===== config.mk =====
export PLATFORM = asap7
export DESIGN_NAME = dual_port_memory_arbiter
export DESIGN_NICKNAME = d
export VERILOG_FILES = /design/src/rtl/dual_port_memory_arbiter.sv
export SDC_FILE = /design/constraint.sdc
export NUM_CORES = 1
export LEC_CHECK = 0
export BUFFER_PORTS_ARGS = -buffer_cell BUFx3_ASAP7_75t_R
export CORE_UTILIZATION = 35
export CORNER = TC
export CTS_CLUSTER_SIZE = 12
export DETAILED_ROUTE_END_ITERATION = 7
export PLACE_DENSITY_LB_ADDON = 0.3
export SLEW_MARGIN = 20
export SYNTH_ARGS = -nofsm -noshare
export SYNTH_HDL_FRONTEND = slang
export SYNTH_SLANG_ARGS = --single-unit

===== constraint.sdc =====
# times in ps, capacitances in fF
create_clock -name clock -period 320 [get_ports clock]
set_clock_uncertainty 5 [all_clocks]
set_input_delay 0 -clock clock [delete_from_list [all_inputs] [get_ports clock]]
set_output_delay 0 -clock clock [all_outputs]
set_load 1 [all_outputs]

===== src/rtl/dual_port_memory_arbiter.sv =====
// Round-robin arbiter between two cache miss ports and a single-ported 16-bit word memory.
// Byte reads/writes return the full aligned word; a hung memory is released by an ack timeout.
`timescale 1ns/1ps
module dual_port_memory_arbiter #(
  parameter int unsigned ACK_TIMEOUT = 255
) (
  input  logic        clock,
  input  logic        reset,
  input  logic [24:0] memory_request_0,
  input  logic        memory_request_ready_0,
  input  logic [24:0] memory_request_1,
  input  logic        memory_request_ready_1,
  output logic [15:0] memory_response_0,
  output logic        memory_response_ready_0,
  output logic [15:0] memory_response_1,
  output logic        memory_response_ready_1,
  output logic        mem_req,
  output logic        mem_we,
  output logic [14:0] mem_addr,
  output logic [1:0]  mem_byte_en,
  output logic [15:0] mem_wdata,
  input  logic [15:0] mem_rdata,
  input  logic        mem_ack,
  output logic        timeout_flag
);

  localparam logic [7:0] ACK_LIMIT = 8'(ACK_TIMEOUT - 1);

  typedef enum logic [1:0] {ST_IDLE, ST_ISSUE, ST_WAIT, ST_RESP} state_t;

  state_t      state, state_next;
  logic        grant, grant_next, last_grant;
  logic [1:0]  ready_q, slot_full, capture;
  logic [24:0] slot_req_0, slot_req_1, sel_req;
  logic [7:0]  ack_count;
  logic [15:0] word_q;
  logic        ack_done, ack_expired;

  // A slot only reloads on a fresh rising edge once the previous response has been released.
  assign capture[0] = memory_request_ready_0 & ~ready_q[0] & ~slot_full[0] & ~memory_response_ready_0;
  assign capture[1] = memory_request_ready_1 & ~ready_q[1] & ~slot_full[1] & ~memory_response_ready_1;
  assign sel_req    = grant ? slot_req_1 : slot_req_0;

  always_comb begin
    // NOTE: every signal gets a default before the case so no path can infer a latch.
    state_next  = state;
    grant_next  = grant;
    ack_done    = 1'b0;
    ack_expired = 1'b0;
    case (state)
      ST_IDLE: begin
        if (slot_full != 2'b00) begin
          grant_next = (slot_full == 2'b11) ? ~last_grant : slot_full[1];
          state_next = ST_ISSUE;
        end
      end
      ST_ISSUE: state_next = ST_WAIT;
      ST_WAIT: begin
        if (mem_ack) begin
          ack_done   = 1'b1;
          state_next = ST_RESP;
        end else if (ack_count == ACK_LIMIT) begin
          ack_expired = 1'b1;
          state_next  = ST_RESP;
        end
      end
      ST_RESP: state_next = ST_IDLE;
      default: state_next = ST_IDLE;
    endcase
  end

  // NOTE: sequential state uses non-blocking assignments so every register sees pre-edge values.
  always_ff @(posedge clock or negedge reset) begin
    if (!reset) begin
      state      <= ST_IDLE;
      grant      <= 1'b0;
      last_grant <= 1'b1;
    end else begin
      state <= state_next;
      grant <= grant_next;
      if (state == ST_IDLE && state_next == ST_ISSUE) last_grant <= grant_next;
    end
  end

  always_ff @(posedge clock or negedge reset) begin
    if (!reset) begin
      ready_q    <= 2'b00;
      slot_full  <= 2'b00;
      slot_req_0 <= '0;
      slot_req_1 <= '0;
    end else begin
      ready_q <= {memory_request_ready_1, memory_request_ready_0};
      if (capture[0]) begin
        slot_full[0] <= 1'b1;
        slot_req_0   <= memory_request_0;
      end
      if (capture[1]) begin
        slot_full[1] <= 1'b1;
        slot_req_1   <= memory_request_1;
      end
      if (state == ST_RESP) slot_full[grant] <= 1'b0;
    end
  end

  always_ff @(posedge clock or negedge reset) begin
    if (!reset) begin
      mem_req      <= 1'b0;
      mem_we       <= 1'b0;
      mem_addr     <= '0;
      mem_byte_en  <= 2'b00;
      mem_wdata    <= '0;
      ack_count    <= '0;
      word_q       <= '0;
      timeout_flag <= 1'b0;
    end else begin
      case (state)
        ST_ISSUE: begin
          mem_req     <= 1'b1;
          mem_we      <= sel_req[24];
          mem_addr    <= sel_req[15:1];
          mem_wdata   <= {sel_req[23:16], sel_req[23:16]};
          mem_byte_en <= sel_req[24] ? (sel_req[0] ? 2'b10 : 2'b01) : 2'b00;
          ack_count   <= '0;
        end
        ST_WAIT: begin
          if (ack_done || ack_expired) begin
            mem_req     <= 1'b0;
            mem_we      <= 1'b0;
            mem_addr    <= '0;
            mem_byte_en <= 2'b00;
            mem_wdata   <= '0;
            ack_count   <= '0;
            word_q      <= ack_done ? mem_rdata : 16'h0000;
            if (ack_expired) timeout_flag <= 1'b1;
          end else begin
            ack_count <= ack_count + 8'd1;
          end
        end
        default: ;
      endcase
    end
  end

  // Loading a response wins over releasing it, so an early-dropped request still sees one pulse.
  always_ff @(posedge clock or negedge reset) begin
    if (!reset) begin
      memory_response_0       <= '0;
      memory_response_ready_0 <= 1'b0;
      memory_response_1       <= '0;
      memory_response_ready_1 <= 1'b0;
    end else begin
      if (state == ST_RESP && !grant) begin
        memory_response_0       <= word_q;
        memory_response_ready_0 <= 1'b1;
      end else if (memory_response_ready_0 && !memory_request_ready_0) begin
        memory_response_0       <= '0;
        memory_response_ready_0 <= 1'b0;
      end
      if (state == ST_RESP && grant) begin
        memory_response_1       <= word_q;
        memory_response_ready_1 <= 1'b1;
      end else if (memory_response_ready_1 && !memory_request_ready_1) begin
        memory_response_1       <= '0;
        memory_response_ready_1 <= 1'b0;
      end
    end
  end

endmodule

# == Word level (Yosys, flattened, before mapping) ==
# Index checks and enable logic that the tools add are counted.
# classes
eq_ne,7
addsub,1
reduce_logical,18
n_mux,40
n_lt_le_gt_ge,2
n_bitwise,15
# ops
cell,n
16-bit 2-to-1 mux,6
16-bit one-hot mux with 2 select lines,1
15-bit one-hot mux with 2 select lines,1
25-bit 2-to-1 mux,1
1-bit 2-to-1 mux,16
8-bit one-hot mux with 2 select lines,1
15-bit 2-to-1 mux,1
2-bit 2-to-1 mux,7
"8-bit by 1-bit adder with 8-bit output, second input constant",1
"8-bit == test, second input constant",1
8-bit 2-to-1 mux,1
2-bit one-hot mux with 4 select lines,1
2-bit nonzero test,4
1-bit inverter,7
1-bit bitwise AND,6
"2-bit == test, second input constant",3
1-bit logical AND,6
"2-bit by 1-bit == test with 1-bit output, second input constant",2
1-bit one-hot mux with 2 select lines,2
2-bit one-hot mux with 2 select lines,1
2-bit AND reduction,2
1-bit logical NOT,3
3-bit AND reduction,1
2-bit bitwise AND,1
7 further kinds,7
# totals
output_inout_bits,70
word_cells,102
ff_bits,152

# == Longest topological paths before layout ==
# Gate-level depths: netlist of the first run.
# depth
depth_word,7
depth_mapped,7

# == Worst setup path after synthesis of the first run ==
# Ideal clock, no wire load.
# synth_timing
kind,reg2reg
startpoint,reg grant
endpoint,reg memory_response_1[10]
period_less_slack_ps,262.4
setup_ps,27.1
arrival_ps,230.3
n_path_buf,3
path_slack_ps,57.6
t_required_ps,287.9
stages_incl_launch_ff,7
cell_sequence,DFFASRHQNx1 BUFx2 OR3x1 BUFx3 OAI21x1 BUFx3 OAI22x1
# synth_between
elab_chain_cells,2
word_cells_on_any_way,3
# synth_lines
item,line_no,text
from (decl),32,"logic grant, grant_next, last_grant;"
from (signal assigned),80,grant <= grant_next;
1-bit logical AND (*),159,if (state == ST_RESP && grant) begin
16-bit 2-to-1 mux or 2-bit nonzero test (tied branches),--,
to (signal assigned),160,memory_response_1 <= word_q;
to (decl),15,"output logic [15:0] memory_response_1,"
# Every way passes the cells marked *; elsewhere a longest branch is shown, timed or not.
# A chain may end at the register's enable or synchronous reset.

# == Worst setup path in the final report of the first run ==
# layout_timing
startpoint,reg ack_count[4]
endpoint,reg word_q[14]
# layout_between
elab_chain_cells,6
# layout_lines
item,line_no,text
from (decl),35,logic [7:0] ack_count;
from (signal assigned),136,ack_count <= ack_count + 8'd1;
8-bit == test,62,end else if (ack_count == ACK_LIMIT) begin
1-bit 2-to-1 mux,62,
1-bit 2-to-1 mux,59,if (mem_ack) begin
1-bit 2-to-1 mux,50,case (state)
1-bit logical OR,126,if (ack_done || ack_expired) begin
2-bit AND reduction (no source line),--,
to (signal assigned),133,word_q <= ack_done ? mem_rdata : 16'h0000;
to (decl),36,logic [15:0] word_q;
# Every way passes these cells.

==> impl_metrics.xml, run 1 <==
<?xml version="1.0" encoding="UTF-8"?>
<metrics>
  <group name="cts">
    <metric name="clk-insertion-delay-late" unit="ps">88</metric>
    <metric name="cts_root_buf" unit="">BUFx4_ASAP7_75t_R</metric>
    <metric name="cts.htree.levels" unit="">4</metric>
    <metric name="cts.clk_slew.worst_paths" unit="ps">22</metric>
    <metric name="cts_num_sinks" unit="">144</metric>
    <metric name="cts-resized-gates" unit="">0</metric>
    <metric name="cts_tree" unit="">built</metric>
    <metric name="clockBufferDepth" unit="">2</metric>
    <metric name="cts_hold_repair.buffers" unit="">194</metric>
    <metric name="cts_buffers" unit="">17</metric>
    <metric name="post_cts.repair.setup_buffers" unit="">0</metric>
  </group>
  <group name="place">
    <metric name="gp_congestion" unit="">0.5334</metric>
    <metric name="pre_cts_slack" unit="ps">38.30</metric>
    <metric name="detailed_place_hpwl" unit="mm">1.249</metric>
    <metric name="port_buffers" unit="">140</metric>
    <metric name="dpl_cell_area" unit="um2">111.0</metric>
  </group>
  <group name="floorplan">
    <metric name="ios" unit="">141</metric>
    <metric name="die_area" unit="um2">329.2</metric>
    <metric name="core" unit="um2">256.3</metric>
    <metric name="rows" unit="">59</metric>
    <metric name="die_height" unit="um">18.15</metric>
    <metric name="floorplan.die.width" unit="um">18.15</metric>
    <metric name="starting_density_of_the_core" unit="">0.3559</metric>
  </group>
  <group name="synthesis">
    <metric name="synthDominantCellAreaShare" unit="">0.5983</metric>
    <metric name="ys_dominant_reg_cell" unit="">DFFASRHQNx1_ASAP7_75t_R</metric>
    <metric name="synth-seq-cells" unit="">144</metric>
    <metric name="post_synthesis_cell_area" unit="um2">91.24</metric>
    <metric name="synth_top_cells_by_area" unit="">DFFASRHQNx1_ASAP7_75t_R 60%, OAI22x1_ASAP7_75t_R 9.1%, AO21x1_ASAP7_75t_R 7.4%</metric>
    <metric name="synth-async-reset-ratio" unit="">1.000</metric>
    <metric name="netlist_instances" unit="">557</metric>
    <metric name="unique_masters_post_synth" unit="">25</metric>
    <metric name="synth.avg_cell_area" unit="um2">0.1638</metric>
    <metric name="synth.cells.most_frequent" unit="">144 x DFFASRHQNx1_ASAP7_75t_R, 86 x INVx1_ASAP7_75t_R, 77 x AO21x1_ASAP7_75t_R</metric>
    <metric name="cell_type_with_the_highest_aggregate_area_in_the_netlist" unit="">DFFASRHQNx1_ASAP7_75t_R</metric>
    <metric name="synth_most_common_cell" unit="">DFFASRHQNx1_ASAP7_75t_R</metric>
    <metric name="ys_seq_area_frac" unit="">0.5983</metric>
    <metric name="yosys_warnings" unit="">1</metric>
  </group>
  <group name="cells_and_area">
    <metric name="areaGrowthSynthToFinish" unit="%">58.04</metric>
    <metric name="drive_above_1_share" unit="">0.4888</metric>
    <metric name="diodes" unit="">0</metric>
    <metric name="stdcell_area" unit="um2">144.2</metric>
    <metric name="final_nets" unit="">1265</metric>
    <metric name="final_core_util" unit="">0.5625</metric>
  </group>
  <group name="route">
    <metric name="ant_nets" unit="">0</metric>
    <metric name="routedLengthm2" unit="um">769</metric>
    <metric name="detail_route.vias_per_cell" unit="">5.862</metric>
    <metric name="highest_routing_layer_actually_used" unit="">M5</metric>
    <metric name="detailedRoute.firstPassIterationCount" unit="">4</metric>
    <metric name="total_length_of_routed_wires" unit="mm">2.291</metric>
    <metric name="detailroute.wirelength.m3" unit="mm">1.234</metric>
    <metric name="m4_wirelength_from_detailed_routing" unit="um">200</metric>
    <metric name="drcViolationCount" unit="">0</metric>
    <metric name="first_iter_violations" unit="">205</metric>
    <metric name="avgRoutedWirePerCell" unit="um">1.729</metric>
    <metric name="num_vias" unit="">7767</metric>
  </group>
  <group name="sta">
    <metric name="setup_tns" unit="ps">0</metric>
    <metric name="setup_violations" unit="">0</metric>
    <metric name="fin_ws" unit="ps">10.37</metric>
    <metric name="fmaxAchievable" unit="GHz">3.230</metric>
    <metric name="max_slew_margin" unit="">0.3830</metric>
    <metric name="worstMarginPinSlew" unit="ps">197.5</metric>
    <metric name="unrepaired_setup_endpoints_after_global_routing" unit="">false</metric>
    <metric name="final_critical_path_share_of_the_clock_period" unit="">0.9676</metric>
    <metric name="finalHoldViolations" unit="">0</metric>
    <metric name="min_period" unit="ps">309.6</metric>
    <metric name="timing_max_transition_violations_final" unit="">0</metric>
  </group>
  <group name="worst_setup_path">
    <metric name="timing.critical_path.required" unit="ps">395</metric>
    <metric name="r2r_start" unit="">ack_count[4]</metric>
    <metric name="capturing_point_of_the_worst_reg2reg_path" unit="">word_q[14]</metric>
    <metric name="path_max_fanout" unit="">22</metric>
    <metric name="end_kind" unit="">flip-flop</metric>
    <metric name="crit_path_start" unit="">ack_count[4]</metric>
    <metric name="rrSetupSlack" unit="ps">10</metric>
    <metric name="critical-path-slowest-cell" unit="">DFFASRHQNx1_ASAP7_75t_R</metric>
    <metric name="cp_cell_sequence" unit="">OR3x1 -&gt; OR5x1 -&gt; AO21x2 -&gt; AO32x1 -&gt; BUFx2</metric>
    <metric name="worst_setup_path_class" unit="">reg2reg</metric>
    <metric name="timing.critical_path.slowest_cell_delay" unit="ps">72</metric>
    <metric name="critical_path_arrival" unit="ps">385</metric>
    <metric name="setup.worst_path.start_class" unit="">flip-flop</metric>
    <metric name="timing.reg2reg.worst_path_depth" unit="">5</metric>
  </group>
  <group name="min_path">
    <metric name="hold_path_origin" unit="">mem_ack</metric>
    <metric name="timing.hold.worst_path_depth" unit="">5</metric>
    <metric name="hold-path-endpoint" unit="">word_q[6]</metric>
    <metric name="type_of_the_worst_min_delay_path" unit="">in2reg</metric>
  </group>
  <group name="run">
    <metric name="timing.max_cap.violations" unit="">0</metric>
  </group>
  <group name="grt">
    <metric name="grt_max_degree" unit="">66</metric>
    <metric name="grt-ovfl-total" unit="">0</metric>
    <metric name="global_route_wire_length_before_repair" unit="mm">3.152</metric>
    <metric name="number_of_global_route_vias_before_repair" unit="">6659</metric>
    <metric name="grt_use_total" unit="">0.07442</metric>
  </group>
  <group name="power">
    <metric name="pwr_density_cell" unit="nW/um2">18830</metric>
    <metric name="total_leakage_power" unit="nW">101.2</metric>
    <metric name="ir_drop" unit="mV">6.772</metric>
  </group>
  <group name="status">
    <metric name="status" unit="">finished, final reports clean</metric>
  </group>
</metrics>
cell usage in the layout (no fill, tap or decap), types with 4 or more instances in the layout:
cell type                 instances
BUFx2_ASAP7_75t_R               364
BUFx3_ASAP7_75t_R               148
DFFASRHQNx1_ASAP7_75t_R         144
TIEHIx1_ASAP7_75t_R             144
INVx1_ASAP7_75t_R                86
AO21x1_ASAP7_75t_R               77
OAI22x1_ASAP7_75t_R              57
NOR2x1_ASAP7_75t_R               54
AND2x2_ASAP7_75t_R               27
AO32x1_ASAP7_75t_R               18
BUFx10_ASAP7_75t_R               17
NAND2x1_ASAP7_75t_R              10
OR3x1_ASAP7_75t_R                 9
AND4x1_ASAP7_75t_R                7
OAI21x1_ASAP7_75t_R               5
OR2x2_ASAP7_75t_R                 4
OA21x2_ASAP7_75t_R                4
CKINVDCx6p67_ASAP7_75t_R          4
INVx5_ASAP7_75t_R                 4
worst max-delay path: cells and delay by family (launching register included):
kind            cells  cell delay [ps]
compound gates      2               99
buf+inv             1               19
simple gates        2               99
flops               1               72
state kept, by name (all words and copies together), names as in the netlist, 8 cells and up:
signal / flops
ack_count: 8
mem_wdata: 8
slot_req_1: 25
memory_response_1: 16
slot_req_0: 25
word_q: 16
mem_addr: 15
memory_response_0: 16
cell type report:
class	count	area, um2
fill	1219	112.1
sequential	144	54.59
timing repair buffer	518	40.40
multi-input combinational	282	29.17
tie	144	6.299
inverter	87	3.820
clock buffer	18	3.543
tap	118	3.441
clock inverter	14	2.931
power by group:
part           leakage (nW)  switching, mW  total, mW  internal (mW)
logic                  70.2          0.559       1.20          0.643
registers              23.6          0.194      0.992          0.798
clock network          7.48          0.259      0.521          0.262
total                   101           1.01       2.72           1.70
layer usage:
layer / global-route usage / vias to the layer above
M1: - / 2969
M2: 0.1608 / 4226
M3: 0.1535 / 468
M4: 0.02604 / 104
M5: 0.02494 / 0
M6: 0 / 0
M7: 0 / -
metrics by stage:
stage | total power, mW | std cells | hold slack (ps)
2_1_floorplan | 1.774 | 700 | -31.67
3_3_place_gp | 1.988 | 928 | 2.783
3_5_place_dp | 1.994 | 928 | 2.891
4_1_cts | 2.641 | 1154 | -65.79
5_1_grt | 2.811 | 1325 | 3.207
6_report | 2.715 | 1325 | 3.907
kinds of logic after synthesis:
logic type             after synthesis  synth area share
XOR/XNOR                             3          0.005273
other                                1         0.0004794
buffers and inverters              130           0.08150
AO/OA/AOI/OAI                      164            0.2025
flip-flops                         144            0.5983
AND/OR/NAND/NOR                    115            0.1120
how the worst max path moves through the flow:
stage	end	slack [ps]	cells after the start
after floorplan	memory_response_1[10]	58	6
after global placement	word_q[9]	43	4
after detailed placement	word_q[4]	38	4
after CTS	word_q[4]	33	4
after global routing	word_q[13]	1	5
final	word_q[14]	10	5
No activity file was read; power rests on OpenSTA's default activity.
==> run 2, diff against run 1 <==
==> constraint.sdc (replaced) <==
# times in ps, capacitances in fF
create_clock -name clock -period 360 [get_ports clock]
set_clock_uncertainty 5 [all_clocks]
set_input_delay 0 -clock clock [delete_from_list [all_inputs] [get_ports clock]]
set_output_delay 0 -clock clock [all_outputs]
set_load 1 [all_outputs]
==> run 2 against run 1 <==
Hold slack gained 0.39 ps; critical endpoint is now word_q[10]; highest routed layer unchanged; sequential share of layout area up 0.59 points; cell count down 1.2%; fmax grew 0.64%; final area is 1.5% lower; count of clock-buffer cells in the layout decreased by 1; clock power fell by 16%.
==> impl_metrics.xml, run 2 (synthesis gave the netlist of run 1 again) <==
<?xml version="1.0" encoding="UTF-8"?>
<metrics>
  <group name="cts">
    <metric name="cts_tree" unit="">built</metric>
    <metric name="cts_root_buf" unit="">BUFx4_ASAP7_75t_R</metric>
    <metric name="cts.htree.levels" unit="">4</metric>
    <metric name="cts.clk_slew.worst_paths" unit="ps">16</metric>
    <metric name="cts_buffers" unit="">17</metric>
    <metric name="cts_num_sinks" unit="">144</metric>
    <metric name="clk-insertion-delay-late" unit="ps">86</metric>
    <metric name="post_cts.repair.setup_buffers" unit="">0</metric>
    <metric name="cts_hold_repair.buffers" unit="">193</metric>
    <metric name="clockBufferDepth" unit="">2</metric>
    <metric name="cts-resized-gates" unit="">0</metric>
  </group>
  <group name="floorplan">
    <metric name="die_area" unit="um2">329.2</metric>
    <metric name="ios" unit="">141</metric>
    <metric name="floorplan.die.width" unit="um">18.15</metric>
    <metric name="starting_density_of_the_core" unit="">0.3559</metric>
    <metric name="core" unit="um2">256.3</metric>
    <metric name="rows" unit="">59</metric>
    <metric name="die_height" unit="um">18.15</metric>
  </group>
  <group name="cells_and_area">
    <metric name="leading_cell_type_in_the_layout_fill_and_taps_excluded" unit="">BUFx2_ASAP7_75t_R</metric>
    <metric name="layout.cells.most_common_list" unit="">351 x BUFx2_ASAP7_75t_R, 147 x BUFx3_ASAP7_75t_R, 144 x DFFASRHQNx1_ASAP7_75t_R, 144 x TIEHIx1_ASAP7_75t_R, 86 x INVx1_ASAP7_75t_R</metric>
    <metric name="multi_input_area" unit="um2">29.17</metric>
    <metric name="final_nets" unit="">1250</metric>
    <metric name="final_core_util" unit="">0.5538</metric>
    <metric name="registers_with_the_most_flip_flops" unit="">slot_req_0 x25, slot_req_1 x25</metric>
    <metric name="regArea" unit="um2">54.59</metric>
    <metric name="fillCellCount" unit="">1222</metric>
    <metric name="drive_above_1_share" unit="">0.4819</metric>
    <metric name="areaGrowthSynthToFinish" unit="%">55.59</metric>
    <metric name="diodes" unit="">0</metric>
  </group>
  <group name="route">
    <metric name="m4_wirelength_from_detailed_routing" unit="um">189</metric>
    <metric name="total_length_of_routed_wires" unit="mm">2.282</metric>
    <metric name="drcViolationCount" unit="">0</metric>
    <metric name="detailroute.wirelength.m3" unit="mm">1.212</metric>
    <metric name="num_vias" unit="">7737</metric>
    <metric name="detailedRoute.firstPassIterationCount" unit="">4</metric>
    <metric name="ant_nets" unit="">0</metric>
    <metric name="detail_route.vias_per_cell" unit="">5.911</metric>
    <metric name="routedLengthm2" unit="um">795</metric>
    <metric name="first_iter_violations" unit="">109</metric>
    <metric name="avgRoutedWirePerCell" unit="um">1.743</metric>
  </group>
  <group name="grt">
    <metric name="global_route_wire_length_before_repair" unit="mm">3.213</metric>
    <metric name="grt_use_total" unit="">0.07547</metric>
    <metric name="grt-ovfl-total" unit="">0</metric>
    <metric name="grt_max_degree" unit="">54</metric>
    <metric name="number_of_global_route_vias_before_repair" unit="">6741</metric>
  </group>
  <group name="place">
    <metric name="port_buffers" unit="">140</metric>
    <metric name="gp_congestion" unit="">0.5207</metric>
    <metric name="detailed_place_hpwl" unit="mm">1.289</metric>
    <metric name="pre_cts_slack" unit="ps">77.73</metric>
  </group>
  <group name="worst_setup_path">
    <metric name="end_kind" unit="">flip-flop</metric>
    <metric name="path_delay_family" unit="">compound AO/OA/AOI/OAI gates</metric>
    <metric name="critical_path_arrival" unit="ps">380</metric>
    <metric name="crit_buf_inv" unit="">1</metric>
    <metric name="setup.worst_path.start_class" unit="">flip-flop</metric>
    <metric name="worst_setup_path_class" unit="">reg2reg</metric>
    <metric name="critical-path-slowest-cell" unit="">DFFASRHQNx1_ASAP7_75t_R</metric>
    <metric name="path_max_fanout" unit="">22</metric>
    <metric name="timing.critical_path.slowest_cell_delay" unit="ps">72</metric>
    <metric name="timing.critical_path.required" unit="ps">432</metric>
    <metric name="cp_cell_sequence" unit="">OR3x1 -&gt; OR5x1 -&gt; AO21x2 -&gt; AO32x1 -&gt; BUFx2</metric>
  </group>
  <group name="run">
    <metric name="timing.max_cap.violations" unit="">0</metric>
  </group>
  <group name="sta">
    <metric name="setup_tns" unit="ps">0</metric>
    <metric name="fmaxAchievable" unit="GHz">3.250</metric>
    <metric name="fin_ws" unit="ps">52.34</metric>
    <metric name="worstMarginPinSlew" unit="ps">213.3</metric>
    <metric name="min_period" unit="ps">307.7</metric>
    <metric name="finalHoldViolations" unit="">0</metric>
    <metric name="unrepaired_setup_endpoints_after_global_routing" unit="">false</metric>
    <metric name="setup_violations" unit="">0</metric>
    <metric name="timing_max_transition_violations_final" unit="">0</metric>
    <metric name="final_critical_path_share_of_the_clock_period" unit="">0.8546</metric>
    <metric name="worst_hold_slack" unit="ps">4.299</metric>
    <metric name="max_slew_margin" unit="">0.3335</metric>
  </group>
  <group name="power">
    <metric name="post-layout-total-power" unit="mW">2.380</metric>
    <metric name="ir_drop" unit="mV">5.591</metric>
    <metric name="pwr_density_cell" unit="nW/um2">16760</metric>
    <metric name="total_leakage_power" unit="nW">99.43</metric>
  </group>
  <group name="status">
    <metric name="status" unit="">finished, final reports clean</metric>
  </group>
  <group name="min_path">
    <metric name="type_of_the_worst_min_delay_path" unit="">in2async</metric>
  </group>
</metrics>
-- run 2: path summary, 6_finish.rpt --
path | from | endpoint | slack, ps | cells past startpoint
setup / recovery | ack_count[4] | word_q[10] | 52 | 5
hold / removal | reset | memory_response_0[3] | 4 | 6
setup reg to reg | ack_count[4] | word_q[10] | 52 | 5
hold reg to reg | timeout_flag | timeout_flag | 51 | 1
max in group asynchronous | reset | last_grant | 238 | 5
min in group clock | mem_ack | ack_count[0] | 8 | 7
-- run 2: area by class of cell --
cell class / instances / share of cell area
sequential: 144 / 0.3845
timing repair buffer: 503 / 0.2757
multi-input combinational: 282 / 0.2055
tie: 144 / 0.04437
inverter: 87 / 0.02691
tap: 118 / 0.02424
clock buffer: 17 / 0.02372
clock inverter: 14 / 0.01510
-- run 2: power by group --
group / total, mW / internal, mW / leakage [nW] / switching, mW
registers: 0.879 / 0.710 / 23.6 / 0.169
clock network: 0.438 / 0.219 / 6.97 / 0.218
logic: 1.06 / 0.567 / 68.9 / 0.497
-- run 2: metal layers --
layer	track usage	vias to the layer above	part of all wire
M6	0	0	0
M5	0.02382	0	0.037
M7	0	-	0
M3	0.1562	437	0.53
M4	0.02580	105	0.083
M1	-	2938	-
M2	0.1645	4257	0.35
-- run 2: through the flow --
step | cells | cell area [um2]
after CTS | 1151 | 130.4
after detailed placement | 927 | 110.9
after floorplan | 700 | 97.50
after global placement | 927 | 110.9
after global routing | 1309 | 142.0
final | 1309 | 142.0
-- run 2: tightest hold or removal path, stage by stage --
cell and delay (ps):
BUFx2_ASAP7_75t_R 13, BUFx2_ASAP7_75t_R 15, BUFx2_ASAP7_75t_R 15, BUFx4_ASAP7_75t_R 22, BUFx2_ASAP7_75t_R 23, BUFx6f_ASAP7_75t_R 38
==> run 3, diff against run 2 <==
--- a/config.mk
+++ b/config.mk
@@ -5,9 +5,10 @@
 export SDC_FILE = /design/constraint.sdc
 export NUM_CORES = 1
 export LEC_CHECK = 0
-export BUFFER_PORTS_ARGS = -buffer_cell BUFx3_ASAP7_75t_R
+export BUFFER_PORTS_ARGS = -buffer_cell BUFx2_ASAP7_75t_R
 export CORE_UTILIZATION = 35
 export CORNER = TC
+export CTS_BUF_LIST = BUFx4_ASAP7_75t_R BUFx8_ASAP7_75t_R
 export CTS_CLUSTER_SIZE = 12
 export DETAILED_ROUTE_END_ITERATION = 7
 export PLACE_DENSITY_LB_ADDON = 0.3
==> run 3 against run 2 <==
Sequential power about the same; worst setup slack got worse by 17 ps; global-route usage down 0.081 points; count of clock-buffer cells in the layout grew 1; utilization fell by 2.0 points; wire length down 4.9%; non-clock buffer count decreased by 40; critical path type unchanged.
==> impl_metrics.xml, run 3 (synthesis gave the netlist of run 1 again) <==
<?xml version="1.0" encoding="UTF-8"?>
<metrics>
  <group name="worst_setup_path">
    <metric name="setup.worst_path.start_class" unit="">flip-flop</metric>
    <metric name="path_max_fanout" unit="">22</metric>
    <metric name="cp_common_cell" unit="">BUFx2_ASAP7_75t_R</metric>
    <metric name="cp_cell_sequence" unit="">OR3x1 -&gt; OR5x1 -&gt; AO21x2 -&gt; AO32x1 -&gt; BUFx2 -&gt; BUFx2</metric>
    <metric name="critical-path-slowest-cell" unit="">DFFASRHQNx1_ASAP7_75t_R</metric>
    <metric name="worst_setup_path_class" unit="">reg2reg</metric>
    <metric name="timing.reg2reg.worst_path_depth" unit="">6</metric>
    <metric name="rrSetupSlack" unit="ps">35</metric>
    <metric name="path_delay_family" unit="">compound AO/OA/AOI/OAI gates</metric>
    <metric name="critical_path_arrival" unit="ps">392</metric>
    <metric name="capturing_point_of_the_worst_reg2reg_path" unit="">word_q[3]</metric>
    <metric name="end_kind" unit="">flip-flop</metric>
    <metric name="crit_buf_inv" unit="">2</metric>
    <metric name="r2r_start" unit="">ack_count[4]</metric>
    <metric name="timing.critical_path.slowest_cell_delay" unit="ps">72</metric>
    <metric name="timing.critical_path.required" unit="ps">427</metric>
  </group>
  <group name="sta">
    <metric name="timing_max_transition_violations_final" unit="">0</metric>
    <metric name="worstMarginPinSlew" unit="ps">196.7</metric>
    <metric name="unrepaired_setup_endpoints_after_global_routing" unit="">false</metric>
    <metric name="setup_tns" unit="ps">0</metric>
    <metric name="fmaxAchievable" unit="GHz">3.076</metric>
    <metric name="min_period" unit="ps">325.1</metric>
    <metric name="fin_ws" unit="ps">34.93</metric>
    <metric name="max_slew_margin" unit="">0.3852</metric>
    <metric name="setup_violations" unit="">0</metric>
    <metric name="finalHoldViolations" unit="">0</metric>
    <metric name="final_critical_path_share_of_the_clock_period" unit="">0.9030</metric>
  </group>
  <group name="cells_and_area">
    <metric name="multi_input_area" unit="um2">29.17</metric>
    <metric name="registers_with_the_most_flip_flops" unit="">slot_req_0 x25, slot_req_1 x25</metric>
    <metric name="diodes" unit="">0</metric>
    <metric name="drive_above_1_share" unit="">0.4644</metric>
    <metric name="layout.cells.most_common_list" unit="">448 x BUFx2_ASAP7_75t_R, 144 x DFFASRHQNx1_ASAP7_75t_R, 144 x TIEHIx1_ASAP7_75t_R</metric>
    <metric name="final_nets" unit="">1210</metric>
    <metric name="areaGrowthSynthToFinish" unit="%">49.98</metric>
    <metric name="final_core_util" unit="">0.5338</metric>
    <metric name="leading_cell_type_in_the_layout_fill_and_taps_excluded" unit="">BUFx2_ASAP7_75t_R</metric>
    <metric name="regArea" unit="um2">54.59</metric>
    <metric name="fillCellCount" unit="">1232</metric>
  </group>
  <group name="route">
    <metric name="first_iter_violations" unit="">196</metric>
    <metric name="routedLengthm2" unit="um">743</metric>
    <metric name="detail_route.vias_per_cell" unit="">5.848</metric>
    <metric name="detailroute.wirelength.m3" unit="mm">1.158</metric>
    <metric name="highest_routing_layer_actually_used" unit="">M5</metric>
    <metric name="total_length_of_routed_wires" unit="mm">2.171</metric>
    <metric name="ant_nets" unit="">0</metric>
    <metric name="detailedRoute.firstPassIterationCount" unit="">4</metric>
    <metric name="m4_wirelength_from_detailed_routing" unit="um">194</metric>
    <metric name="drcViolationCount" unit="">0</metric>
    <metric name="avgRoutedWirePerCell" unit="um">1.709</metric>
    <metric name="num_vias" unit="">7427</metric>
  </group>
  <group name="floorplan">
    <metric name="core" unit="um2">256.3</metric>
    <metric name="die_height" unit="um">18.15</metric>
    <metric name="ios" unit="">141</metric>
    <metric name="rows" unit="">59</metric>
    <metric name="die_area" unit="um2">329.2</metric>
    <metric name="starting_density_of_the_core" unit="">0.3559</metric>
    <metric name="floorplan.die.width" unit="um">18.15</metric>
  </group>
  <group name="power">
    <metric name="total_leakage_power" unit="nW">90.30</metric>
    <metric name="ir_drop" unit="mV">6.450</metric>
    <metric name="pwr_density_cell" unit="nW/um2">16800</metric>
  </group>
  <group name="min_path">
    <metric name="type_of_the_worst_min_delay_path" unit="">in2reg</metric>
    <metric name="timing.hold.worst_path_depth" unit="">6</metric>
    <metric name="hold_path_origin" unit="">memory_request_1[9]</metric>
    <metric name="hold-path-endpoint" unit="">slot_req_1[9]</metric>
  </group>
  <group name="grt">
    <metric name="number_of_global_route_vias_before_repair" unit="">6541</metric>
    <metric name="grt_max_degree" unit="">61</metric>
    <metric name="grt_use_total" unit="">0.07466</metric>
    <metric name="grt-ovfl-total" unit="">0</metric>
    <metric name="global_route_wire_length_before_repair" unit="mm">3.137</metric>
  </group>
  <group name="place">
    <metric name="port_buffers" unit="">140</metric>
    <metric name="detailed_place_hpwl" unit="mm">1.268</metric>
    <metric name="gp_congestion" unit="">0.5252</metric>
    <metric name="pre_cts_slack" unit="ps">77.68</metric>
  </group>
  <group name="cts">
    <metric name="cts.clk_slew.worst_paths" unit="ps">19</metric>
    <metric name="cts-resized-gates" unit="">0</metric>
    <metric name="cts_tree" unit="">built</metric>
    <metric name="cts.htree.levels" unit="">4</metric>
    <metric name="cts_buffers" unit="">17</metric>
    <metric name="cts_root_buf" unit="">BUFx4_ASAP7_75t_R</metric>
    <metric name="clockBufferDepth" unit="">2</metric>
    <metric name="cts_num_sinks" unit="">144</metric>
    <metric name="clk-insertion-delay-late" unit="ps">79</metric>
  </group>
  <group name="status">
    <metric name="status" unit="">finished, final reports clean</metric>
  </group>
  <group name="run">
    <metric name="timing.max_cap.violations" unit="">0</metric>
  </group>
</metrics>
## run 3: per-stage QoR
stage | total power, mW | instances | area (um2) | hold WS, ps
2_1_floorplan | 1.577 | 700 | 97.50 | -31.67
3_5_place_dp | 1.736 | 928 | 108.9 | 5.759
3_3_place_gp | 1.728 | 928 | 108.9 | 5.618
4_1_cts | 2.271 | 1153 | 128.2 | -62.44
5_1_grt | 2.380 | 1270 | 136.8 | -0.2110
6_report | 2.299 | 1270 | 136.8 | 3.977
## run 3: final cells by class
cell class              instances  share of cell area
clock buffers                  18             0.02248
clock inverters                14             0.01566
inverters                      87             0.02791
multi-input cells             282              0.2132
flip-flops and latches        144              0.3989
well taps                     118             0.02514
tie cells                     144             0.04603
repair buffers                463              0.2507
## run 3: worst min-delay path: stages
cell and delay [ps]:
BUFx2_ASAP7_75t_R 15, BUFx2_ASAP7_75t_R 18, BUFx2_ASAP7_75t_R 17, BUFx2_ASAP7_75t_R 17, AO21x1_ASAP7_75t_R 19, BUFx2_ASAP7_75t_R 17
## run 3: power breakdown
group	switching, mW	internal, mW	leakage [nW]	total, mW
Sequential	0.168	0.709	23.6	0.877
Clock	0.211	0.189	6.10	0.400
Combinational	0.491	0.532	60.6	1.02
## run 3: metal layers
| layer | vias to the layer above | track usage |
|---|---|---|
| M7 | - | 0 |
| M6 | 0 | 0 |
| M3 | 431 | 0.1579 |
| M2 | 4036 | 0.1592 |
| M4 | 101 | 0.02532 |
| M5 | 0 | 0.02283 |
| M1 | 2859 | - |
## run 3: worst max path at each step
stage | slack [ps] | end | start | cells past startpoint
2_1_floorplan | 98 | memory_response_1[10] | grant | 6
3_3_place_gp | 82 | word_q[5] | ack_count[4] | 4
3_5_place_dp | 78 | word_q[8] | ack_count[4] | 4
4_1_cts | 56 | word_q[3] | ack_count[4] | 5
5_1_grt | 25 | word_q[3] | ack_count[4] | 6
6_report | 35 | word_q[3] | ack_count[4] | 6
## run 3: repair_timing
item | in CTS | in global routing
setup buffers | 0 | 0
hold buffers | 193 | 117
hold endpoints to repair | 129 | 129
